Note: the PDK is modified. The flow below ran on IHP SG13G2 with a modified .lib file, in which the cells' delays, pin capacitances and power were randomly rescaled. The results are therefore not those of the original IHP SG13G2. The other PDK files (.lef, .gds, wire RC) are unchanged.

$ cat config.mk
export PLATFORM = ihp-sg13g2
export DESIGN_NAME = async_sync_sink
export DESIGN_NICKNAME = d
export VERILOG_FILES = /design/src/rtl/async_sync_sink.sv
export SDC_FILE = /design/constraint.sdc
export NUM_CORES = 1
export LEC_CHECK = 0
export ABC_AREA = 1
export BUFFER_PORTS_ARGS = -buffer_cell sg13g2_buf_2
export CELL_PAD_IN_SITES_DETAIL_PLACEMENT = 0
export CELL_PAD_IN_SITES_GLOBAL_PLACEMENT = 2
export CORE_ASPECT_RATIO = 1.25
export CORE_MARGIN = 20
export CORE_UTILIZATION = 40
export CTS_CLUSTER_SIZE = 5
export DETAILED_ROUTE_END_ITERATION = 12
export HOLD_SLACK_MARGIN = 0.1
export LIB_FILES = /design/modified/sg13g2_stdcell_typ_1p20V_25C.lib
export PLACE_DENSITY = 0.94
export REMOVE_ABC_BUFFERS = 1
export SYNTH_ARGS = -nofsm -noshare
export SYNTH_HDL_FRONTEND = slang
export SYNTH_SLANG_ARGS = --single-unit
$ cat constraint.sdc
create_clock -name clk -period 1.2 [get_ports clk]
set_clock_uncertainty 0.1 [all_clocks]
set_input_delay 0.06 -clock clk [delete_from_list [all_inputs] [get_ports clk]]
set_output_delay 0.06 -clock clk [all_outputs]
set_load 0.03 [all_outputs]
$ cat src/rtl/async_sync_sink.sv
`timescale 1ns/1ps
// -----------------------------------------------------------------------------
// async_sync_sink
//
// Clocked consumer for the asynchronous arbitrated merge. The merge presents a
// two-phase (transition-signalled) drive/free handshake with bundled data.
// This block brings each drive transition into the clk domain through a
// synchroniser, captures the bundled word into a first-word-fall-through
// FIFO, answers with a free transition, and offers the FIFO head to
// synchronous logic as a valid/ready stream.
//
// Ports
//   clk      : single clock for all state
//   rst      : asynchronous, active-high reset
//   i_drive  : two-phase request; every level change is one token
//   i_data   : bundled data, held by the merge until o_free changes
//   o_free   : two-phase acknowledge; every level change frees one token
//   o_valid  : FIFO head is valid
//   o_data   : FIFO head word (zero while empty)
//   i_ready  : downstream takes the head when o_valid & i_ready at clk rise
//   o_count  : FIFO occupancy, 0..DEPTH
//   o_err    : sticky flag, a second token arrived before the first was freed
// -----------------------------------------------------------------------------
module async_sync_sink #(
   parameter int DATA_WIDTH  = 105,
   parameter int DEPTH       = 4,
   parameter int SYNC_STAGES = 2
) (
   input  logic                      clk,
   input  logic                      rst,
   input  logic                      i_drive,
   input  logic [DATA_WIDTH-1:0]     i_data,
   output logic                      o_free,
   output logic                      o_valid,
   output logic [DATA_WIDTH-1:0]     o_data,
   input  logic                      i_ready,
   output logic [$clog2(DEPTH):0]    o_count,
   output logic                      o_err
);

   localparam int PTR_W = $clog2(DEPTH);
   localparam int CNT_W = PTR_W + 1;

   // Elaboration-time guard on the parameter ranges the pointer logic relies on.
   generate
      if (DEPTH < 2 || (DEPTH & (DEPTH - 1)) != 0) begin : g_bad_depth
         $error("async_sync_sink: DEPTH must be a power of two and at least 2");
      end
      if (SYNC_STAGES < 2) begin : g_bad_sync
         $error("async_sync_sink: SYNC_STAGES must be at least 2");
      end
   endgenerate

   typedef enum logic [0:0] {
      ST_IDLE = 1'b0,   // tokens are accepted as they arrive
      ST_HOLD = 1'b1    // one token is parked waiting for a free FIFO slot
   } state_t;

   // ---------------------------------------------------------------- state
   logic [SYNC_STAGES-1:0] sync_q,   sync_d;
   logic                   d_prev_q, d_prev_d;
   state_t                 state_q,  state_d;
   logic [PTR_W-1:0]       wr_ptr_q, wr_ptr_d;
   logic [PTR_W-1:0]       rd_ptr_q, rd_ptr_d;
   logic [CNT_W-1:0]       count_q,  count_d;
   logic                   free_q,   free_d;
   logic                   err_q,    err_d;
   logic [DATA_WIDTH-1:0]  mem_q [DEPTH];

   // ---------------------------------------------------------------- decode
   logic tok_s;       // one-cycle pulse per synchronised drive transition
   logic full_s;      // occupancy before this edge's pop
   logic push_s;
   logic pop_s;
   logic err_set_s;

   // Synchroniser shift, previous-level tracking and token edge detection.
   always_comb begin
      sync_d   = {sync_q[SYNC_STAGES-2:0], i_drive};
      d_prev_d = sync_q[SYNC_STAGES-1];
      tok_s    = sync_q[SYNC_STAGES-1] ^ d_prev_q;
   end

   // Full is judged on the pre-pop count: a pop never makes room for a push
   // on the same edge, which keeps the write path independent of i_ready.
   always_comb begin
      full_s = (count_q == CNT_W'(DEPTH));
      pop_s  = (count_q != {CNT_W{1'b0}}) & i_ready;
   end

   // FSM next-state logic.
   always_comb begin
      state_d = state_q;
      case (state_q)
         ST_IDLE: begin
            if (tok_s && full_s) begin
               state_d = ST_HOLD;
            end else begin
               state_d = ST_IDLE;
            end
         end
         ST_HOLD: begin
            if (!full_s) begin
               state_d = ST_IDLE;
            end else begin
               state_d = ST_HOLD;
            end
         end
         default: state_d = ST_IDLE;
      endcase
   end

   // FSM outputs: when to write the bundled word and when a token is illegal.
   // In HOLD the parked token is written as soon as a slot exists; no new
   // token may arrive there because its predecessor has not been freed.
   always_comb begin
      push_s    = 1'b0;
      err_set_s = 1'b0;
      case (state_q)
         ST_IDLE: begin
            push_s    = tok_s & ~full_s;
            err_set_s = 1'b0;
         end
         ST_HOLD: begin
            push_s    = ~full_s;
            err_set_s = tok_s;
         end
         default: begin
            push_s    = 1'b0;
            err_set_s = 1'b0;
         end
      endcase
   end

   // Pointer, occupancy, acknowledge and error-flag next values.
   always_comb begin
      if (push_s) begin
         wr_ptr_d = wr_ptr_q + PTR_W'(1'b1);
      end else begin
         wr_ptr_d = wr_ptr_q;
      end

      if (pop_s) begin
         rd_ptr_d = rd_ptr_q + PTR_W'(1'b1);
      end else begin
         rd_ptr_d = rd_ptr_q;
      end

      case ({push_s, pop_s})
         2'b10:   count_d = count_q + CNT_W'(1'b1);
         2'b01:   count_d = count_q - CNT_W'(1'b1);
         default: count_d = count_q;
      endcase

      // Every write frees exactly one token back to the merge.
      free_d = free_q ^ push_s;
      err_d  = err_q | err_set_s;
   end

   // Control registers with asynchronous reset.
   always_ff @(posedge clk or posedge rst) begin
      if (rst) begin
         sync_q   <= {SYNC_STAGES{1'b0}};
         d_prev_q <= 1'b0;
         state_q  <= ST_IDLE;
         wr_ptr_q <= {PTR_W{1'b0}};
         rd_ptr_q <= {PTR_W{1'b0}};
         count_q  <= {CNT_W{1'b0}};
         free_q   <= 1'b0;
         err_q    <= 1'b0;
      end else begin
         sync_q   <= sync_d;
         d_prev_q <= d_prev_d;
         state_q  <= state_d;
         wr_ptr_q <= wr_ptr_d;
         rd_ptr_q <= rd_ptr_d;
         count_q  <= count_d;
         free_q   <= free_d;
         err_q    <= err_d;
      end
   end

   // Storage array. i_data is taken without synchronisation: the merge holds
   // it steady from its drive transition until it sees o_free change.
   always_ff @(posedge clk) begin
      if (push_s) begin
         mem_q[wr_ptr_q] <= i_data;
      end
   end

   // ---------------------------------------------------------------- outputs
   // Stale memory is masked while empty so o_data reads zero out of reset.
   always_comb begin
      o_valid = (count_q != {CNT_W{1'b0}});
      if (o_valid) begin
         o_data = mem_q[rd_ptr_q];
      end else begin
         o_data = {DATA_WIDTH{1'b0}};
      end
      o_count = count_q;
      o_free  = free_q;
      o_err   = err_q;
   end

endmodule

$ cat ihp-sg13g2_excerpts/config.mk
# Some lines of ihp-sg13g2/config.mk
# The design's config.mk overrides what is set with ?=.
export DONT_USE_CELLS += \
sg13g2_lgcp_1 \
sg13g2_sighold \
sg13g2_slgcp_1 \
sg13g2_dfrbp_2
export IO_PLACER_V ?= Metal2
export IO_PLACER_H ?= Metal3
export CORE_MARGIN ?= 17.5
export PLACE_DENSITY ?= 0.65
export MIN_ROUTING_LAYER    ?= Metal2
export MAX_ROUTING_LAYER    ?= Metal5
$ cat ihp-sg13g2_excerpts/tech.lef
# Some lines of ihp-sg13g2/lef/sg13g2_tech.lef
LAYER Metal1
  TYPE ROUTING ;
  DIRECTION HORIZONTAL ;
  PITCH 0.42 ;
  WIDTH 0.16 ;
END Metal1
LAYER Metal2
  TYPE ROUTING ;
  DIRECTION VERTICAL ;
  PITCH 0.48 ;
  WIDTH 0.20 ;
END Metal2
LAYER Metal3
  TYPE ROUTING ;
  DIRECTION HORIZONTAL ;
  PITCH 0.42 ;
  WIDTH 0.20 ;
END Metal3
LAYER Metal4
  TYPE ROUTING ;
  DIRECTION VERTICAL ;
  PITCH 0.48 ;
  WIDTH 0.20 ;
END Metal4
LAYER Metal5
  TYPE ROUTING ;
  DIRECTION HORIZONTAL ;
  PITCH 0.42 ;
  WIDTH 0.20 ;
END Metal5
# Some lines of ihp-sg13g2/lef/sg13g2_stdcell.lef
SITE CoreSite
  CLASS CORE ;
  SIZE 0.48 BY 3.78 ;
END CoreSite
$ cat ihp-sg13g2_excerpts/setRC.tcl
# Some lines of ihp-sg13g2/setRC.tcl
# kohm/um and pF/um, for estimates until the routed wires are extracted.
set_layer_rc -layer Metal2 -resistance 2.53519E-03 -capacitance 1.69121E-04
set_layer_rc -layer Metal3 -resistance 1.54329E-03 -capacitance 1.82832E-04
set_layer_rc -layer Metal4 -resistance 6.31424E-04 -capacitance 1.66454E-04
set_layer_rc -layer Metal5 -resistance 6.84051E-04 -capacitance 8.57431E-05
set_wire_rc -signal -resistance 2.07259E-03 -capacitance 1.73072E-04
set_wire_rc -clock -resistance 2.48603E-03 -capacitance 1.44812E-04
$ cat ihp-sg13g2_excerpts/modified/cells.lib
/* Modified .lib (not the original IHP SG13G2 values) */
/* Excerpt of the modified library that the flow read. Cells: for some kinds of gate, the type with
   the most total area after synthesis of the first run. It also covers part of the worst setup path
   after layout of the first run. Some of that path's arcs have their delay table, with only the
   index points near the path's slews and loads. Further tables are examples, with their first few
   index points only. Everything else is left out. */
/* /design/modified/sg13g2_stdcell_typ_1p20V_25C.lib (modified) */
library (sg13g2_stdcell_typ_1p20V_25C) {
  delay_model : table_lookup;
  capacitive_load_unit (1,pf);
  leakage_power_unit : "1pW";
  time_unit : "1ns";
  voltage_unit : "1V";
  nom_voltage : 1.2;
  power_lut_template (POWER_7x7ds1) {
    variable_1 : input_transition_time;
    variable_2 : total_output_net_capacitance;
  }
  lu_table_template (TIMING_DELAY_7x7ds1) {
    variable_1 : input_net_transition;
    variable_2 : total_output_net_capacitance;
  }
  power_lut_template (passive_POWER_7x1ds1) {
    variable_1 : input_transition_time;
  }
  cell (sg13g2_a21o_1) {
    area : 12.7008;
    cell_leakage_power : 106.058;
    pin (X) {
      direction : "output";
      function : "((A1*A2)+B1)";
      timing () {
        related_pin : "A1";
        timing_sense : positive_unate;
        timing_type : combinational;
        cell_rise (TIMING_DELAY_7x7ds1) {
          index_1 ("0.0186, 0.0966");
          index_2 ("0.001, 0.0234");
          values ( \
            "0.0815764, 0.152975", \
            "0.117809, 0.189334" \
          );
        }
      }
    }
    pin (A1) {
      direction : "input";
      capacitance : 0.00383179;
    }
    pin (A2) {
      direction : "input";
      capacitance : 0.00395835;
    }
    pin (B1) {
      direction : "input";
      capacitance : 0.0037106;
    }
  }
  cell (sg13g2_buf_2) {
    area : 9.072;
    pin (X) {
      direction : "output";
      function : "A";
      timing () {
        related_pin : "A";
        timing_sense : positive_unate;
        timing_type : combinational;
        cell_rise (TIMING_DELAY_7x7ds1) {
          index_1 ("0.0186, 0.0966");
          index_2 ("0.001, 0.0468");
          values ( \
            "0.0510222, 0.114844", \
            "0.0850926, 0.149898" \
          );
        }
      }
    }
    pin (A) {
      direction : "input";
      capacitance : 0.00335265;
    }
  }
  cell (sg13g2_buf_8) {
    area : 23.5872;
    cell_leakage_power : 284.003;
    pin (X) {
      direction : "output";
      function : "A";
      timing () {
        related_pin : "A";
        timing_sense : positive_unate;
        timing_type : combinational;
        cell_rise (TIMING_DELAY_7x7ds1) {
          index_1 ("0.0186, 0.0966, 0.174");
          index_2 ("0.001, 0.1872");
          values ( \
            "0.0508421, 0.117127", \
            "0.0852474, 0.152602", \
            "0.107631, 0.176773" \
          );
        }
      }
    }
    pin (A) {
      direction : "input";
      capacitance : 0.0109642;
    }
  }
  cell (sg13g2_dfrbpq_1) {
    area : 48.9888;
    cell_leakage_power : 454.359;
    pin (Q) {
      direction : "output";
      function : "IQ";
    }
    pin (CLK) {
      direction : "input";
      capacitance : 0.0034898;
      internal_power () {
        rise_power (passive_POWER_7x1ds1) {
          index_1 ("0.0186, 0.0966, 0.174");
          values ( \
            "0.017233, 0.0166304, 0.0166716" \
          );
        }
      }
    }
    pin (D) {
      direction : "input";
      capacitance : 0.00178872;
    }
    pin (RESET_B) {
      direction : "input";
      capacitance : 0.00640919;
    }
    ff (IQ,IQN) {
      clear : "RESET_B'";
      clocked_on : "CLK";
      next_state : "D";
    }
  }
  cell (sg13g2_dfrbpq_2) {
    area : 50.8032;
    pin (Q) {
      direction : "output";
      function : "IQ";
      timing () {
        related_pin : "CLK";
        timing_sense : non_unate;
        timing_type : rising_edge;
        cell_rise (TIMING_DELAY_7x7ds1) {
          index_1 ("0.0186, 0.0966");
          index_2 ("0.001, 0.0468, 0.078");
          values ( \
            "0.11891, 0.169864, 0.200791", \
            "0.14557, 0.196517, 0.227421" \
          );
        }
      }
    }
    pin (CLK) {
      direction : "input";
      capacitance : 0.00350162;
    }
    pin (D) {
      direction : "input";
      capacitance : 0.00179333;
    }
    pin (RESET_B) {
      direction : "input";
      capacitance : 0.00646471;
    }
    ff (IQ,IQN) {
      clear : "RESET_B'";
      clocked_on : "CLK";
      next_state : "D";
    }
  }
  cell (sg13g2_inv_1) {
    area : 5.4432;
    cell_leakage_power : 25.2013;
    pin (Y) {
      direction : "output";
      function : "!(A)";
      timing () {
        related_pin : "A";
        timing_sense : negative_unate;
        timing_type : combinational;
        cell_rise (TIMING_DELAY_7x7ds1) {
          index_1 ("0.0186, 0.0966, 0.174");
          index_2 ("0.001, 0.0234");
          values ( \
            "0.0224155, 0.0925376", \
            "0.0434184, 0.138843", \
            "0.0539106, 0.175523" \
          );
        }
      }
    }
    pin (A) {
      direction : "input";
      capacitance : 0.00387106;
    }
  }
  cell (sg13g2_nand2_1) {
    area : 7.2576;
    cell_leakage_power : 69.8712;
    pin (Y) {
      direction : "output";
      function : "!(A*B)";
      timing () {
        related_pin : "A";
        timing_sense : negative_unate;
        timing_type : combinational;
        cell_fall (TIMING_DELAY_7x7ds1) {
          index_1 ("0.0186, 0.0966, 0.174, 0.3294");
          index_2 ("0.001, 0.0234");
          values ( \
            "0.022612, 0.0931065", \
            "0.0396984, 0.124199", \
            "0.0493295, 0.150898", \
            "0.0625005, 0.192866" \
          );
        }
      }
      internal_power () {
        related_pin : "B";
        rise_power (POWER_7x7ds1) {
          index_1 ("0.0186, 0.0966, 0.174");
          index_2 ("0.001, 0.0234, 0.039");
          values ( \
            "0.0020716, 0.00222829, 0.00220208", \
            "0.00190959, 0.00208372, 0.00208924", \
            "0.00203314, 0.00201823, 0.00205764" \
          );
        }
      }
    }
    pin (A) {
      direction : "input";
      capacitance : 0.00291479;
    }
    pin (B) {
      direction : "input";
      capacitance : 0.0030079;
    }
  }
  cell (sg13g2_nor2_1) {
    area : 7.2576;
    cell_leakage_power : 39.8033;
    pin (Y) {
      direction : "output";
      function : "!(A+B)";
      timing () {
        related_pin : "A";
        timing_sense : negative_unate;
        timing_type : combinational;
        cell_rise (TIMING_DELAY_7x7ds1) {
          index_1 ("0.0186, 0.0966");
          index_2 ("0.001, 0.0234, 0.039");
          values ( \
            "0.0570491, 0.235167, 0.357267", \
            "0.0892304, 0.277494, 0.400005" \
          );
        }
      }
    }
    pin (A) {
      direction : "input";
      capacitance : 0.00279743;
    }
    pin (B) {
      direction : "input";
      capacitance : 0.00268554;
    }
  }
  cell (sg13g2_o21ai_1) {
    area : 9.072;
    cell_leakage_power : 51.9224;
    pin (Y) {
      direction : "output";
      function : "!((A1+A2)*B1)";
      timing () {
        related_pin : "A1";
        timing_sense : negative_unate;
        timing_type : combinational;
        cell_rise (TIMING_DELAY_7x7ds1) {
          index_1 ("0.0186, 0.0966, 0.174");
          index_2 ("0.001, 0.0234, 0.039");
          values ( \
            "0.0895676, 0.29966, 0.443519", \
            "0.127767, 0.343083, 0.48732", \
            "0.152605, 0.380245, 0.525011" \
          );
        }
        cell_fall (TIMING_DELAY_7x7ds1) {
          index_1 ("0.0186, 0.0966");
          index_2 ("0.001, 0.0234, 0.039");
          values ( \
            "0.0620992, 0.189455, 0.276169", \
            "0.0981043, 0.236584, 0.323925" \
          );
        }
      }
      internal_power () {
        related_pin : "B1";
        rise_power (POWER_7x7ds1) {
          index_1 ("0.0186, 0.0966, 0.174");
          index_2 ("0.001, 0.0234, 0.039");
          values ( \
            "0.00210589, 0.0027445, 0.00273502", \
            "0.00191518, 0.002451, 0.00249946", \
            "0.00209956, 0.00227113, 0.00244068" \
          );
        }
      }
    }
    pin (A1) {
      direction : "input";
      capacitance : 0.0034727;
    }
    pin (A2) {
      direction : "input";
      capacitance : 0.00344082;
    }
    pin (B1) {
      direction : "input";
      capacitance : 0.00330592;
    }
  }
  cell (sg13g2_tiehi) {
    area : 7.2576;
    cell_leakage_power : 33.6783;
    pin (L_HI) {
      direction : "output";
      function : "1";
    }
  }
  cell (sg13g2_xnor2_1) {
    area : 14.5152;
    cell_leakage_power : 126.599;
    pin (Y) {
      direction : "output";
      function : "!(A^B)";
      timing () {
        related_pin : "A";
        timing_sense : non_unate;
        timing_type : combinational;
        cell_rise (TIMING_DELAY_7x7ds1) {
          index_1 ("0.0186, 0.0966, 0.174");
          index_2 ("0.001, 0.0234");
          values ( \
            "0.0511323, 0.17523", \
            "0.0770215, 0.205468", \
            "0.0931044, 0.231585" \
          );
        }
      }
    }
    pin (A) {
      direction : "input";
      capacitance : 0.00657749;
    }
    pin (B) {
      direction : "input";
      capacitance : 0.00595332;
    }
  }
}
Results with the modified .lib:
Yosys cells after proc, flatten, opt, wreduce, memory -nomap -nowiden
Memory sizes are Yosys's and may differ from the RTL's.
Index checks and enable logic that the tools add are counted.
W data, S select, Z words.
{"block": "word_totals", "elab_cells": 35, "mem_count": 1, "out_inout_bits": 111, "regBits": 13, "mem_bits_rw": 420}
{"block": "op_classes", "n_mux": 9, "n_bitwise": 7, "reduce_logical": 3, "add_sub_neg": 4, "eq_ne": 3}
{"memory": "mem_q", "words": 4, "width": 105, "rd": 1, "rd_ports_with_merged_regs": 0, "wr": 1, "line_no": "68", "text": "logic [DATA_WIDTH-1:0] mem_q [DEPTH];"}
{"op": "$mux W105", "count": 1}
{"op": "$pmux W1 S2", "count": 3}
{"op": "$pmux W3 S2", "count": 1}
{"op": "$add A2 B1 Y2 const B", "count": 2}
{"op": "$mux W1", "count": 4}
{"op": "$add A3 B1 Y3 const B", "count": 1}
{"op": "$eq A3 B3 Y1 const B", "count": 1}
{"op": "$reduce_bool A3 Y1", "count": 1}
{"op": "$sub A3 B1 Y3 const B", "count": 1}
{"op": "$and A1 B1 Y1", "count": 2}
{"op": "$eq A2 B1 Y1 const B", "count": 1}
{"op": "$eq A2 B2 Y1 const B", "count": 1}
{"op": "$not A1 Y1", "count": 2}
{"op": "$reduce_bool A2 Y1", "count": 1}
{"op": "$xor A1 B1 Y1", "count": 2}
{"op": "$logic_and A1 B1 Y1", "count": 1}
{"op": "$or A1 B1 Y1", "count": 1}

Logic depth before layout (Yosys ltp)
Gate-level depths: netlist of the first run.
{"block": "depth", "depth_word": 6, "ltp_mapped": 13}

Least setup slack after synthesis of the first run
No wires, ideal clock.
{"block": "synth_timing", "path_type": "register to register", "startpoint": "register count_q[0], in the netlist o_count[0]", "endpoint": "memory mem_q[0][0]", "path_buffers": 4, "t_arrival_ns": 0.869, "path_slack_ns": 0.135, "path_stages_with_launch": 11, "setup_ns": 0.095, "t_required_ns": 1.005, "path_cell_list": "dfrbpq_1 > nor2_2 > nand2_2 > nand2_2 > buf_8 > inv_8 > nand2_2 > buf_8 > buf_16 > buf_16 > o21ai_1"}
{"block": "synth_between", "elab_chain_len": 6}
{"item": "start, declared", "line_no": "65", "text": "logic [CNT_W-1:0] count_q, count_d;"}
{"item": "start signal, assigned", "line_no": "168", "text": "count_q <= {CNT_W{1'b0}};"}
{"item": "start signal, assigned", "line_no": "177", "text": "count_q <= count_d;"}
{"item": "$eq A3 B3 Y1 (*)", "line_no": "87", "text": "full_s = (count_q == CNT_W'(DEPTH));"}
{"item": "$not A1 Y1 (*)", "line_no": "121, 125"}
{"item": "$and A1 B1 Y1", "line_no": "121", "text": "push_s = tok_s & ~full_s;"}
{"item": "$pmux W1 S2 (*)", "line_no": "119", "text": "case (state_q)"}
{"item": "$mux W1 (*)", "line_no": "186", "text": "if (push_s) begin"}
{"item": "$mux W1 (not written as such) (*)", "line_no": "187", "text": "mem_q[wr_ptr_q] <= i_data;"}
{"item": "end, declared", "line_no": "68"}
Mark *: on every way between the ends. The rest lies on a longest branch, timed or not.

Worst setup path in the final report of the first run
{"block": "layout_timing", "startpoint": "register rd_ptr_q[0]", "endpoint": "output port o_data[47]"}
{"block": "layout_between", "elab_chain_len": 2}
{"item": "start, declared", "line_no": "64", "text": "logic [PTR_W-1:0] rd_ptr_q, rd_ptr_d;"}
{"item": "start signal, assigned", "line_no": "167", "text": "rd_ptr_q <= {PTR_W{1'b0}};"}
{"item": "start signal, assigned", "line_no": "176", "text": "rd_ptr_q <= rd_ptr_d;"}
{"item": "$mem_v2 Z4 W105"}
{"item": "$mux W105", "line_no": "195", "text": "if (o_valid) begin"}
{"item": "end, declared", "line_no": "35", "text": "output logic [DATA_WIDTH-1:0] o_data,"}
Every way passes these cells.

Use of the excerpt's cells after synthesis of the first run
{"cell": "dfrbpq_1", "count": 433, "area_um2": 21212.2}
{"cell": "o21ai_1", "count": 630, "area_um2": 5715.4}
{"cell": "nand2_1", "count": 442, "area_um2": 3207.9}
{"cell": "inv_1", "count": 323, "area_um2": 1758.2}
{"cell": "buf_8", "count": 69, "area_um2": 1627.5}
{"cell": "buf_2", "count": 56, "area_um2": 508.0}
{"cell": "xnor2_1", "count": 5, "area_um2": 72.6}
{"cell": "nor2_1", "count": 2, "area_um2": 14.5}
{"cell": "a21o_1", "count": 1, "area_um2": 12.7}
{"cell": "tiehi", "count": 1, "area_um2": 7.3}
{"cell": "other types (11)", "count": 601, "area_um2": 6490.1}
{"cell": "total", "count": 2563, "area_um2": 40626.2}

Cell delays on the worst setup path of the routed design of the first run
Loads are pin plus wire capacitance. Wire resistance can move a delay away from a plain table lookup.
{"block": "layout_path_start", "path_type": "register to output", "launch_clk_at_ns": 0.3197}
{"cell": "dfrbpq_2", "pins": "CLK to Q", "edge_in_out": "rise to rise", "wire_delay_in_ns": 0.0000, "input_transition_ns": 0.0199, "load_cap_pF": 0.0537, "cell_delay_ns": 0.1768}
{"cell": "buf_2", "pins": "A to X", "edge_in_out": "rise to rise", "wire_delay_in_ns": 0.0005, "input_transition_ns": 0.0823, "load_cap_pF": 0.0129, "cell_delay_ns": 0.0956}
{"cell": "buf_8", "pins": "A to X", "edge_in_out": "rise to rise", "wire_delay_in_ns": 0.0001, "input_transition_ns": 0.0355, "load_cap_pF": 0.0684, "cell_delay_ns": 0.0808}
{"cell": "buf_8", "pins": "A to X", "edge_in_out": "rise to rise", "wire_delay_in_ns": 0.0034, "input_transition_ns": 0.0425, "load_cap_pF": 0.0662, "cell_delay_ns": 0.0838}
{"cell": "buf_8", "pins": "A to X", "edge_in_out": "rise to rise", "wire_delay_in_ns": 0.0022, "input_transition_ns": 0.0415, "load_cap_pF": 0.0344, "cell_delay_ns": 0.0728}
{"cell": "o21ai_1", "pins": "A1 to Y", "edge_in_out": "rise to fall", "wire_delay_in_ns": 0.0002, "input_transition_ns": 0.0278, "load_cap_pF": 0.0045, "cell_delay_ns": 0.0866}
{"cell": "o21ai_1", "pins": "A1 to Y", "edge_in_out": "fall to rise", "wire_delay_in_ns": 0.0000, "input_transition_ns": 0.0618, "load_cap_pF": 0.0077, "cell_delay_ns": 0.1744}
{"cell": "nand2_1", "pins": "A to Y", "edge_in_out": "rise to fall", "wire_delay_in_ns": 0.0001, "input_transition_ns": 0.1474, "load_cap_pF": 0.0047, "cell_delay_ns": 0.0618}
{"cell": "inv_1", "pins": "A to Y", "edge_in_out": "fall to rise", "wire_delay_in_ns": 0.0000, "input_transition_ns": 0.0447, "load_cap_pF": 0.0074, "cell_delay_ns": 0.0517}
{"cell": "buf_2", "pins": "A to X", "edge_in_out": "rise to rise", "wire_delay_in_ns": 0.0001, "input_transition_ns": 0.0448, "load_cap_pF": 0.0342, "cell_delay_ns": 0.1085}
{"block": "layout_capture", "t_arrival_ns": 1.3199, "t_required_ns": 1.0400, "path_slack_ns": -0.2799}

Results with the modified .lib:
==> flow_metrics.env, run 1 <==
export IMPL_status="finished with violations"
export IMPL_violations="max-fanout violations, negative setup slack"
export IMPL_taps=0
export IMPL_drv_fanout=1
export IMPL_hold_slack_ps=122
export IMPL_synthMuxAreaShare_pct=0
export IMPL_final_nets=3717
export IMPL_drive_above_1_share_pct=21.0
export IMPL_dp_hpwl_mm=62.4
export IMPL_synth_cells=2563
export IMPL_vdd_drop_max_mv=43.7
export IMPL_cp_required_ps=1040
export IMPL_seqCellArea_um2=21200
export IMPL_vias=18500
export IMPL_cp_start_kind="register"
export IMPL_cts_tree="built"
export IMPL_synth_common_cells="o21ai_1 (630), nand2_1 (442), dfrbpq_1 (433)"
export IMPL_crit_slowest_cell="dfrbpq_2"
export IMPL_fp_coreArea_um2=100000
export IMPL_synth_flop_cell="dfrbpq_1"
export IMPL_synthXorXnorAreaFrac_pct=0.179
export IMPL_synth_top_cell_area_share_pct=52.2
export IMPL_setup_slack_ps=-280
export IMPL_wl_metal2_mm=45.0
export IMPL_grt_pass1_wl_mm=128
export IMPL_areaGrowthSynthToFinish_pct=38.5
export IMPL_syn_cell_area_um2=40600
export IMPL_detail_route_antenna_nets=0
export IMPL_path_clk_slew_ps=20
export IMPL_worst_slew_pin_slew_ps=247
export IMPL_power_internal_mw=89.0
export IMPL_wl_per_cell_um=23.0
export IMPL_start_util_pct=40.6
export IMPL_track_usage_pct=8.19
export IMPL_h_tree_depth=4
export IMPL_antenna_found_initial=0
export IMPL_avgSynthCellArea_um2=15.9
export IMPL_cpMostUsedCell="buf_8"
export IMPL_yosys_area_top_type="dfrbpq_1"
export IMPL_clockRootBuffer="buf_16"
export IMPL_die_w_um=325
export IMPL_cp_top_family="buffers and inverters"
export IMPL_n_antenna_cell=0
export IMPL_placementRows=93
export IMPL_final_setup_tns_ps=-19580
export IMPL_critical_path_class="reg2out"
export IMPL_grt_max_degree=17
export IMPL_rsz0062_at_grt="yes"
export IMPL_cap_viol_max_count=0
export IMPL_design_area_um2=56300
export IMPL_hold_viol_final=0
export IMPL_synth_compound_area_share_pct=14.1
export IMPL_endpoint_kind="primary output"
export IMPL_die_area_um2=129000
export IMPL_metal3_length_mm=36.9
export IMPL_ys_warn_count=1
export IMPL_gp_congestion=0.542
export IMPL_drt_iter0_markers=683
export IMPL_numPortBuffers=219
export IMPL_path_max_fanout=8
export IMPL_grt_overflow=0
export IMPL_pwr_share_clk_pct=23.1
export IMPL_p_sw_share_pct=23.1
export IMPL_multi_input_area_um2=14200
export IMPL_ys_ff_latch=433
export IMPL_grt_pass1_vias=19300
export IMPL_yosysMostFrequentCell="o21ai_1"
export IMPL_ios=220
export IMPL_finalMaxSlewViolations=0
export IMPL_die_h_um=396
export IMPL_n_fill_cell=5363
export IMPL_yosysUniqueCellTypes=21
export IMPL_max_clock_path_buffers=3
export IMPL_seq_area_frac_synth_pct=52.2
export IMPL_arrival_ps=1320
export IMPL_pwr_share_comb_pct=35.3
export IMPL_insertion_delay_ps=320
export IMPL_synth_comb_area_leader="simple AND/OR/NAND/NOR gates"
export IMPL_crit_chain="buf_2 -> buf_8 -> buf_8 -> buf_8 -> o21ai_1 -> o21ai_1 -> nand2_1 -> inv_1 -> buf_2"
export IMPL_synth_area_leaders="dfrbpq_1 (52%), o21ai_1 (14%), nand2_1 (7.9%)"
export IMPL_drt_pass1_iter_count=5
export IMPL_wl_metal4_mm=1.13
export IMPL_clock_sinks=433
export IMPL_routed_wl_mm=83.1
export IMPL_setup_viol=105
export IMPL_synth_simple_area_share_pct=20.5
export IMPL_postPlaceCellArea_um2=46300
export IMPL_min_period_ps=1480
export IMPL_p_switching_mw=26.7
export IMPL_min_path_type="reg2reg"
export IMPL_slew_headroom_pct=90.1
export IMPL_fmax_ghz=0.676
export IMPL_path_buf_inv=6
export IMPL_drc=0
export IMPL_p_leak_nw=1890
export IMPL_seqPwrFrac_pct=41.6
export IMPL_max_stage_delay_ps=180
export IMPL_fin_crit_sh_pct=123
export IMPL_vias_per_cell=5.11
export IMPL_cts_buffers=104
export IMPL_power_per_cell_area_nw_per_um2=2060
[power groups by stage]
stage          combinational (mW)  clock [mW]  sequential, mW
2_1_floorplan                16.1           0            48.1
3_3_place_gp                 30.8           0            48.1
3_5_place_dp                 31.2           0            48.3
4_1_cts                      36.7        26.9            48.1
5_1_grt                      44.0        27.5            48.6
6_report                     40.8        26.7            48.1
[placed cells by master (no fill, tap or decap), types with 2 or more instances in the layout]
cell           instances
o21ai_1              630
nand2_1              440
dfrbpq_1             427
tiehi                420
nand2b_1             319
inv_1                264
buf_2                216
buf_16               151
buf_8                145
buf_1                124
dlygate4sd3_1        111
nand3_1              109
nand2_2              108
buf_4                 66
inv_2                 61
dfrbpq_2               6
nand3b_1               5
xnor2_1                5
inv_4                  2
inv_8                  2
nor2_1                 2
[worst min-delay path: stages, from the launching register on]
cell and delay [ps]:
dfrbpq_1 130, nand2_2 20, o21ai_1 40
[flip-flops by register name, summed over array words and instances, names as in the netlist]
register  count
d_prev_q      1
wr_ptr_q      2
mem_q       420
sync_q        2
o_err         1
state_q       1
o_count       3
rd_ptr_q      2
o_free        1
[path summary, 6_finish.rpt]
check,end,depth (start not counted),startpoint,slack [ps]
hold / removal,mem_q[0][50],2,mem_q[0][50],120
setup reg to reg,mem_q[0][5],9,sync_q[1],10
setup / recovery,o_data[47],9,rd_ptr_q[0],-280
min in group asynchronous,sync_q[0],3,rst,310
max in group asynchronous,rd_ptr_q[1],4,rst,460
hold reg to reg,mem_q[0][50],2,mem_q[0][50],120
[per-layer routing]
metal   vias to the layer above  share of wire [%]  global-route usage [%]
Metal2                     8134                 54                    19.9
Metal5                        -                  0                       0
Metal1                    10200                  -                       -
Metal3                      200                 44                    13.5
Metal4                        0                1.4                 0.00328
[layout make-up]
cell class                      instances  share of cell area [%]
Multi-Input combinational cell       1621                    25.2
Inverter                              328                    3.43
Timing Repair Buffer                  700                    19.1
Clock inverter                          1                  0.0129
Clock buffer                          113                    9.11
Tie cell                              420                    5.42
Sequential cell                       433                    37.7
[metrics by stage]
| step | utilization (%) | power (mW) | worst slack [ps] | cells |
|---|---|---|---|---|
| floorplan | - | 64.2 | -3290 | 2802 |
| global placement | 46.3 | 78.9 | -104 | 3358 |
| detailed placement | 46.3 | 79.5 | -185 | 3361 |
| CTS | 54.7 | 112 | -315 | 3598 |
| global route | 56.2 | 120 | -397 | 3616 |
| finish | 56.2 | 116 | -280 | 3616 |
[what timing repair did]
action                                  CTS  global route
endpoints found under the hold margin   433             0
gates resized for setup                 176           156
pin swaps                                72           103
endpoints found under the setup margin  197           255
setup buffers                            14            19
hold buffers                            111             0
[cells by family after synthesis]
kind of cell | after synthesis
AOI/OAI and AO/OA | 631
buffers and inverters | 508
xor gates and xnor gates | 5
DFF | 433
and+or+nand+nor | 985
other | 1
Power figures use the tool's default switching activity.
==> run 2, diff against run 1 <==
REMOVE_ABC_BUFFERS = unset   (was 1)
Results with the modified .lib:
==> run 2 against run 1 <==
  * The run still ends with max-fanout violations, negative setup slack unresolved
  * Sequential cell count stayed put
  * Via count is 1.0% higher
  * Critical path depth stayed put
  * Setup slack worse by 13 ps
  * Maximum frequency is 0.86% lower
  * Die area stayed put
  * Critical path type unchanged
  * Critical endpoint is now o_data[104]
  * Largest cell class unchanged
==> flow_metrics.env, run 2 (same netlist as run 1, synthesis figures left out) <==
export IMPL_top_register="mem_q"
export IMPL_hold_viol_final=0
export IMPL_finalMaxSlewViolations=0
export IMPL_cts_buffers=104
export IMPL_max_clock_path_buffers=3
export IMPL_dp_hpwl_mm=62.6
export IMPL_seqPwrFrac_pct=40.8
export IMPL_grt_pass1_wl_mm=130
export IMPL_routed_wl_mm=84.6
export IMPL_dp_slack_ps=-133
export IMPL_taps=0
export IMPL_die_h_um=396
export IMPL_gp_congestion=0.544
export IMPL_fin_util_pct=57.7
export IMPL_critical_path_class="reg2out"
export IMPL_vdd_drop_max_mv=43.6
export IMPL_final_nets=3732
export IMPL_n_antenna_cell=0
export IMPL_track_usage_pct=8.31
export IMPL_n_fill_cell=5287
export IMPL_pwr_share_comb_pct=36.4
export IMPL_min_path_type="reg2reg"
export IMPL_grt_overflow=0
export IMPL_final_common_cell="o21ai_1"
export IMPL_total_power_mw=118
export IMPL_violations="max-fanout violations, negative setup slack"
export IMPL_drc=0
export IMPL_power_per_cell_area_nw_per_um2=2040
export IMPL_power_internal_mw=90.6
export IMPL_grt_max_degree=17
export IMPL_cts_tree="built"
export IMPL_drt_pass1_iter_count=5
export IMPL_postPlaceCellArea_um2=46000
export IMPL_min_path_cells=2
export IMPL_cap_viol_max_count=0
export IMPL_clock_sinks=433
export IMPL_die_w_um=325
export IMPL_p_leak_nw=1850
export IMPL_antenna_found_initial=1
export IMPL_arrival_ps=1330
export IMPL_p_sw_share_pct=23.1
export IMPL_clockRootBuffer="buf_16"
export IMPL_pwr_share_clk_pct=22.7
export IMPL_start_util_pct=40.6
export IMPL_p_switching_mw=27.2
export IMPL_path_max_fanout=8
export IMPL_layout_common_cells="o21ai_1 (630), nand2_1 (441), dfrbpq_1 (428), tiehi (420), nand2b_1 (319)"
export IMPL_endpoint_kind="primary output"
export IMPL_rr_worst_depth=11
export IMPL_fp_coreArea_um2=100000
export IMPL_path_clk_slew_ps=20
export IMPL_fin_crit_sh_pct=124
export IMPL_cp_required_ps=1040
export IMPL_h_tree_depth=4
export IMPL_setup_viol=123
export IMPL_largest_reg_flops=420
export IMPL_worst_slew_pin_slew_ps=339
export IMPL_vias=18700
export IMPL_vias_per_cell=5.14
export IMPL_min_period_ps=1490
export IMPL_numPortBuffers=219
export IMPL_grt_pass1_vias=19800
export IMPL_rsz0062_at_grt="yes"
export IMPL_slew_headroom_pct=86.5
export IMPL_drive_above_1_share_pct=21.7
export IMPL_die_area_um2=129000
export IMPL_drt_iter0_markers=680
export IMPL_setup_slack_ps=-293
export IMPL_fmax_ghz=0.670
export IMPL_placementRows=93
export IMPL_drv_fanout=1
export IMPL_areaGrowthSynthToFinish_pct=42.1
export IMPL_design_area_um2=57700
export IMPL_status="finished with violations"
export IMPL_cp_start_kind="register"
export IMPL_ios=220
export IMPL_wl_per_cell_um=23.3
export IMPL_detail_route_antenna_nets=0
export IMPL_insertion_delay_ps=320
run 2: changes by cell type in the layout (fill, tap and decap cells not counted), moves of 5 or more:
cell | before | now
buf_2 | 216 | 202
buf_8 | 145 | 167
buf_1 | 124 | 113
buf_16 | 151 | 179
inv_2 | 61 | 67
buf_4 | 66 | 56
inv_1 | 264 | 259
run 2: critical path: stages (launching register included):
cell,delay (ps)
dfrbpq_2,160
buf_16,90
buf_8,90
buf_8,80
nand2b_1,30
inv_1,30
o21ai_1,300
nand2_1,80
inv_1,50
buf_2,100
run 2: final cells by class:
cell class	instances	area (µm²)	area share (%)
clock buffers	113	5130	8.88
clock inverters	1	7.26	0.0126
inverters	328	1960	3.39
multi-input cells	1621	14200	24.5
flip-flops and latches	433	21200	36.8
tie cells	420	3050	5.28
repair buffers	715	12200	21.2
run 2: per-stage QoR:
step / hold slack, ps / cells / setup TNS (ps)
after floorplan: -17.1 / 2982 / 0
after global placement: 33.7 / 3358 / -432
after detailed placement: 33.2 / 3360 / -2390
after CTS: 126 / 3594 / -30320
after global routing: 135 / 3631 / -52350
final: 122 / 3631 / -22000
run 2: power by group through the flow:
stage	Sequential, mW	Combinational, mW	Clock [mW]
floorplan	47.5	22.0	0
global placement	48.0	30.4	0
detailed placement	48.2	30.8	0
CTS	48.1	34.9	26.9
global route	48.6	46.1	27.5
finish	48.1	42.9	26.8
run 2: what timing repair did:
action,CTS,global route
hold buffers,111,0
endpoints found under the hold margin,433,0
setup buffers,9,37
gates resized for setup,150,372
endpoints found under the setup margin,158,394
pin swaps,65,167
run 2: per-layer routing:
layer   vias up  GRT usage, %  routed length, µm
Metal1    10200             -                  -
Metal2     8297          19.8              46200
Metal3      185          13.9              37300
Metal4        0        0.0984               1210
Metal5        -             0                  0
run 2: path summary, 6_finish.rpt:
kind	from	endpoint	slack [ps]
worst max-delay path	rd_ptr_q[0]	o_data[104]	-290
worst min-delay path	mem_q[0][48]	mem_q[0][48]	120
worst max register to register	sync_q[1]	mem_q[2][100]	-60
worst min register to register	mem_q[0][48]	mem_q[0][48]	120
max in group asynchronous	rst	wr_ptr_q[0]	450
min in group asynchronous	rst	o_free	320
